### src/rtl/trace_ram.sv
// trace_ram: simple RAM, synchronous write and
// asynchronous read; contents survive reset.
module trace_ram #(
  parameter int AW = 8,
  parameter int DW = 8
) (
  input  logic          clk,
  input  logic          we,
  input  logic [AW-1:0] waddr,
  input  logic [DW-1:0] wdata,
  input  logic [AW-1:0] raddr,
  output logic [DW-1:0] rdata
);

  logic [DW-1:0] mem [2**AW];

  // write port, no reset so images persist
  always_ff @(posedge clk) begin
    if (we) mem[waddr] <= wdata;
  end

  assign rdata = mem[raddr];

endmodule

### config.mk
export PLATFORM = ihp-sg13g2
export DESIGN_NAME = trace_ram
export DESIGN_NICKNAME = d
export VERILOG_FILES = /design/src/rtl/trace_ram.sv
export SDC_FILE = /design/constraint.sdc
export NUM_CORES = 2
export LEC_CHECK = 0
export ABC_AREA = 1
export BUFFER_PORTS_ARGS = -buffer_cell sg13g2_buf_4
export CORE_UTILIZATION = 24
export DETAILED_ROUTE_END_ITERATION = 16
export GPL_ROUTABILITY_DRIVEN = 1
export HOLD_SLACK_MARGIN = 0.1
export PLACE_DENSITY_LB_ADDON = 0.25
export SYNTH_ARGS = -nofsm -noshare
export SYNTH_HDL_FRONTEND = slang
export SYNTH_SLANG_ARGS = --single-unit
### constraint.sdc
create_clock -name clk -period 3.8 [get_ports clk]
set_clock_uncertainty 0.05 [all_clocks]
set_input_delay 0.38 -clock clk [delete_from_list [all_inputs] [get_ports clk]]
set_output_delay 0.38 -clock clk [all_outputs]
set_load 0.005 [all_outputs]
# Word level (Yosys, flattened, before mapping)
# Memories as Yosys holds them, arrays and structs flattened.
# Cells that the tools add are included.
[word_totals]
regBits = 0
ram_bits = 2048
in_bits = 26
out_inout_bits = 8
elab_cells = 3
mem_count = 1
[mem_list]
columns = ["name", "depth", "word_bits", "rd", "rd_ports_with_merged_regs", "write_ports", "line", "rtl"]
rows = [
  ["mem", 256, 8, 1, 0, 1, "15", "logic [DW-1:0] mem [2**AW];"],
]
[classes]
mux = 2
[ops]
columns = ["cell", "count"]
rows = [
  ["$mux 1", 2],
]

# Logic depth before layout (Yosys ltp)
[logic_depth]
ltp_word = 2
ltp_mapped = 16
depth_no_buf = 13

# Least setup slack after synthesis
# Ideal clock, no wire load.
[synth_timing]
path_kind = "input -> output"
start = "input port raddr[2]"
end = "output port rdata[7]"
arrival_time_ps = 1326
required_ps = 3370
path_slack_ps = 2044
stages = 14
n_path_buf = 5
cell_sequence = "buf_16 -> buf_16 -> buf_16 -> buf_16 -> buf_16 -> o21ai_1 -> nand2_2 -> nand2_2 -> nand3_1 -> nand3_1 -> nand3_1 -> nand3_1 -> nand3_1 -> nand2_2"
[synth_between]
elab_chain_cells = 1
[synth_lines]
columns = ["item", "line", "rtl"]
rows = [
  ["from (decl)", "11", "input logic [AW-1:0] raddr,"],
  ["$mem_v2 256x8", "-", ""],
  ["to (decl)", "12", "output logic [DW-1:0] rdata"],
]
# Every way passes these cells.

# Worst setup path after layout
[layout_timing]
start = "input port raddr[2]"
end = "output port rdata[0]"
# The elaborated chain is that of the path after synthesis.

==> impl_metrics.yaml <==
min_path:
  hold_path.class: "flip-flop to flip-flop"
timing:
  rsz0062_at_grt: "false"
  max_freq_ghz: 0.2934
  hold_viol: 0
  drv_fanout: 5
  setup_viol: 0
  fin_crit_ns: 3.408
  maxSlewViolCount: 0
  worstMarginPinSlew_ns: 1.418
  fin_crit_sh_pct: 89.69
  finalSetupTns_ns: 0
  max_slew_margin_pct: 43.45
  worst_slack_ns: 0.3917
clock_tree:
  cts-root-buf: "buf_16"
  cts_tree: "done"
  cts.sinks: 2048
  cts_buffers: 325
  clock_path_buffers: 4
  ctsHoldBuffers: 0
  cts_resized: 0
  clk_pin_slew_worst_paths_ns: 0.02
  htree_levels: 6
  postCtsSetupRepairBufs: 0
  insertion_delay_ns: 0.49
grt:
  antenna_found_initial: 10
  grt_max_degree: 17
  grt_usage_pct: 6.818
  grt_pass1_vias: 87610
  grt_first_pass_wirelength_mm: 700.5
  grt_overflow: 0
placed_design:
  gp_congestion: 0.4573
  dp_hpwl_mm: 382.6
  dpl_worst_slack_ns: 0.1435
  port_buffers: 33
drt:
  drc: 0
  ant_nets: 0
  drtIter0Drc: 3958
  via_count: 85860
  post_drt_wl_per_cell_um: 32.81
  via_per_inst: 5.711
  firstDrtPassIters: 5
  wl_mm: 493.2
synth:
  yosysSeqAreaShare_pct: 50.20
  synth_cell_types: 26
  synthDominantCellAreaShare_pct: 50.20
  netlist_area_um2: 199800
  syn_area_per_cell_um2: 16.42
  synthTopCellsByArea: "dfrbpq_1 (50%), nand2_1 (11%), o21ai_1 (10%)"
  yosysWarnings: 1
  yosys.area.top_type: "dfrbpq_1"
  netlist_instances: 12170
  synth_seq_cells: 2048
floorplanning:
  die_x_um: 947.5
  core_um2: 830800
  fp.dieArea_um2: 897800
  dieHeight_um: 947.5
  rows: 241
  num_io_pins: 34
  initial_utilization_pct: 24.05
  tap_cells: 0
job:
  maxCapViolCount: 0
power:
  p_switching_mw: 9.506
  swShare_pct: 17.74
  power_density_nw_per_um2: 245.9
  ir_drop_uv: 13130
  clock_power_share_pct: 36.3
  power_frac_comb_pct: 6.0
  power_leakage_nw: 39070
  seq_power_share_pct: 57.7
  internal-power_mw: 44.06
final_layout:
  seq_area_um2: 100300
  syn_to_final_growth_pct: 9.067
  nFillCells: 57260
  largest_reg_flops: 2048
  top_register: "mem"
  final_common_cell: "nand2_1"
  fin_nets: 15060
  top_regs: "mem x2048"
  drive_gt1_share_pct: 4.876
  mostFrequentLayoutCells: "nand2_1 (2954), o21ai_1 (2288), dfrbpq_1 (2048), tiehi (2048), buf_1 (1533)"
  multi_input_area_um2: 71460
critical_path:
  critPathMaxFanout: 8
  worst_ep_arrival_time_ns: 2.98
  cp-end-kind: "output pin"
  startpoint_type: "primary input"
  critPathKind: "primary input to output pin"
  critical_path_required_ns: 3.37
run_status:
  outcome: "finished with violations"
  violations: "fanout limit"
-- cell usage after synthesis, drive strengths merged --
library cell and count:
nand3 1258, and2 2, a21oi 330, nor2 352, buf 1285, o21ai 2288, nand2b 774, dfrbpq 2048
tiehi 1, nor3 84, inv 432, nand3b 218, a21o 5, nand2 3086, nor2b 9
-- area by class of cell --
cell class                 count  area share, %
timing repair buffer        1773          6.497
inverter                     432          1.102
tie                         2048          6.819
clock buffer                 325          6.763
antenna                        1       0.002497
multi-input combinational   8406          32.79
sequential                  2048          46.03
-- stage by stage --
stage / util [%] / std cells / area [µm²] / total power [mW] / hold slack, ns
2_1_floorplan: - / 14220 / 214700 / 33.60 / 0.2140
3_3_place_gp: 24.46 / 14710 / 203200 / 34.40 / 0.2247
3_5_place_dp: 24.46 / 14710 / 203200 / 34.40 / 0.2284
4_1_cts: 26.23 / 15030 / 218000 / 53.79 / 0.1441
5_1_grt: 26.23 / 15030 / 218000 / 55.09 / 0.1722
6_report: 26.24 / 15030 / 218000 / 53.60 / 0.2327
-- kinds of logic after synthesis --
kind of cell | synth area share, %
other | 0.003632
buffers and inverters | 14.03
DFF | 50.20
AOI/OAI and AO/OA | 11.98
and+or+nand+nor | 23.78
-- path summary, 6_finish.rpt --
path | from | end | depth (start not counted) | slack, ns
worst min-delay path | mem[192][0] | mem[192][0] | 2 | 0.23
worst max register to register | mem[3][4] | mem[3][4] | 2 | 3.25
worst max-delay path | raddr[2] | rdata[0] | 18 | 0.39
worst min register to register | mem[192][0] | mem[192][0] | 2 | 0.23
-- layer usage --
| metal | share of wire [%] | wire (µm) | global-route usage, % | vias up |
|---|---|---|---|---|
| Metal1 | - | - | - | 45110 |
| Metal5 | 0.10 | 491 | 0.01605 | - |
| Metal2 | 50 | 248300 | 15.43 | 39750 |
| Metal4 | 1.7 | 8384 | 0 | 18 |
| Metal3 | 48 | 235900 | 12.04 | 979 |
-- worst max-delay path, stage by stage --
cell and delay (ns):
buf_4 0.11, buf_8 0.12, buf_8 0.10, buf_8 0.09, buf_1 0.14, buf_1 0.20, buf_1 0.20, buf_1 0.20
nand2b_1 0.08, nand3_1 0.10, nand3_1 0.07, nand3b_1 0.21, nand3_1 0.14, nand3_1 0.31, nand3_1 0.10, nand3_1 0.13
nand2_2 0.15, buf_4 0.13
-- power by group through the flow --
stage	clock network [mW]	logic [mW]	registers, mW
after floorplan	0	2.57	31.0
after global placement	0	3.24	31.2
after detailed placement	0	3.24	31.2
after CTS	19.6	3.26	30.9
after global routing	20.4	3.68	31.0
final	19.4	3.24	30.9
Note: power is estimated with default switching activity, not from simulation.
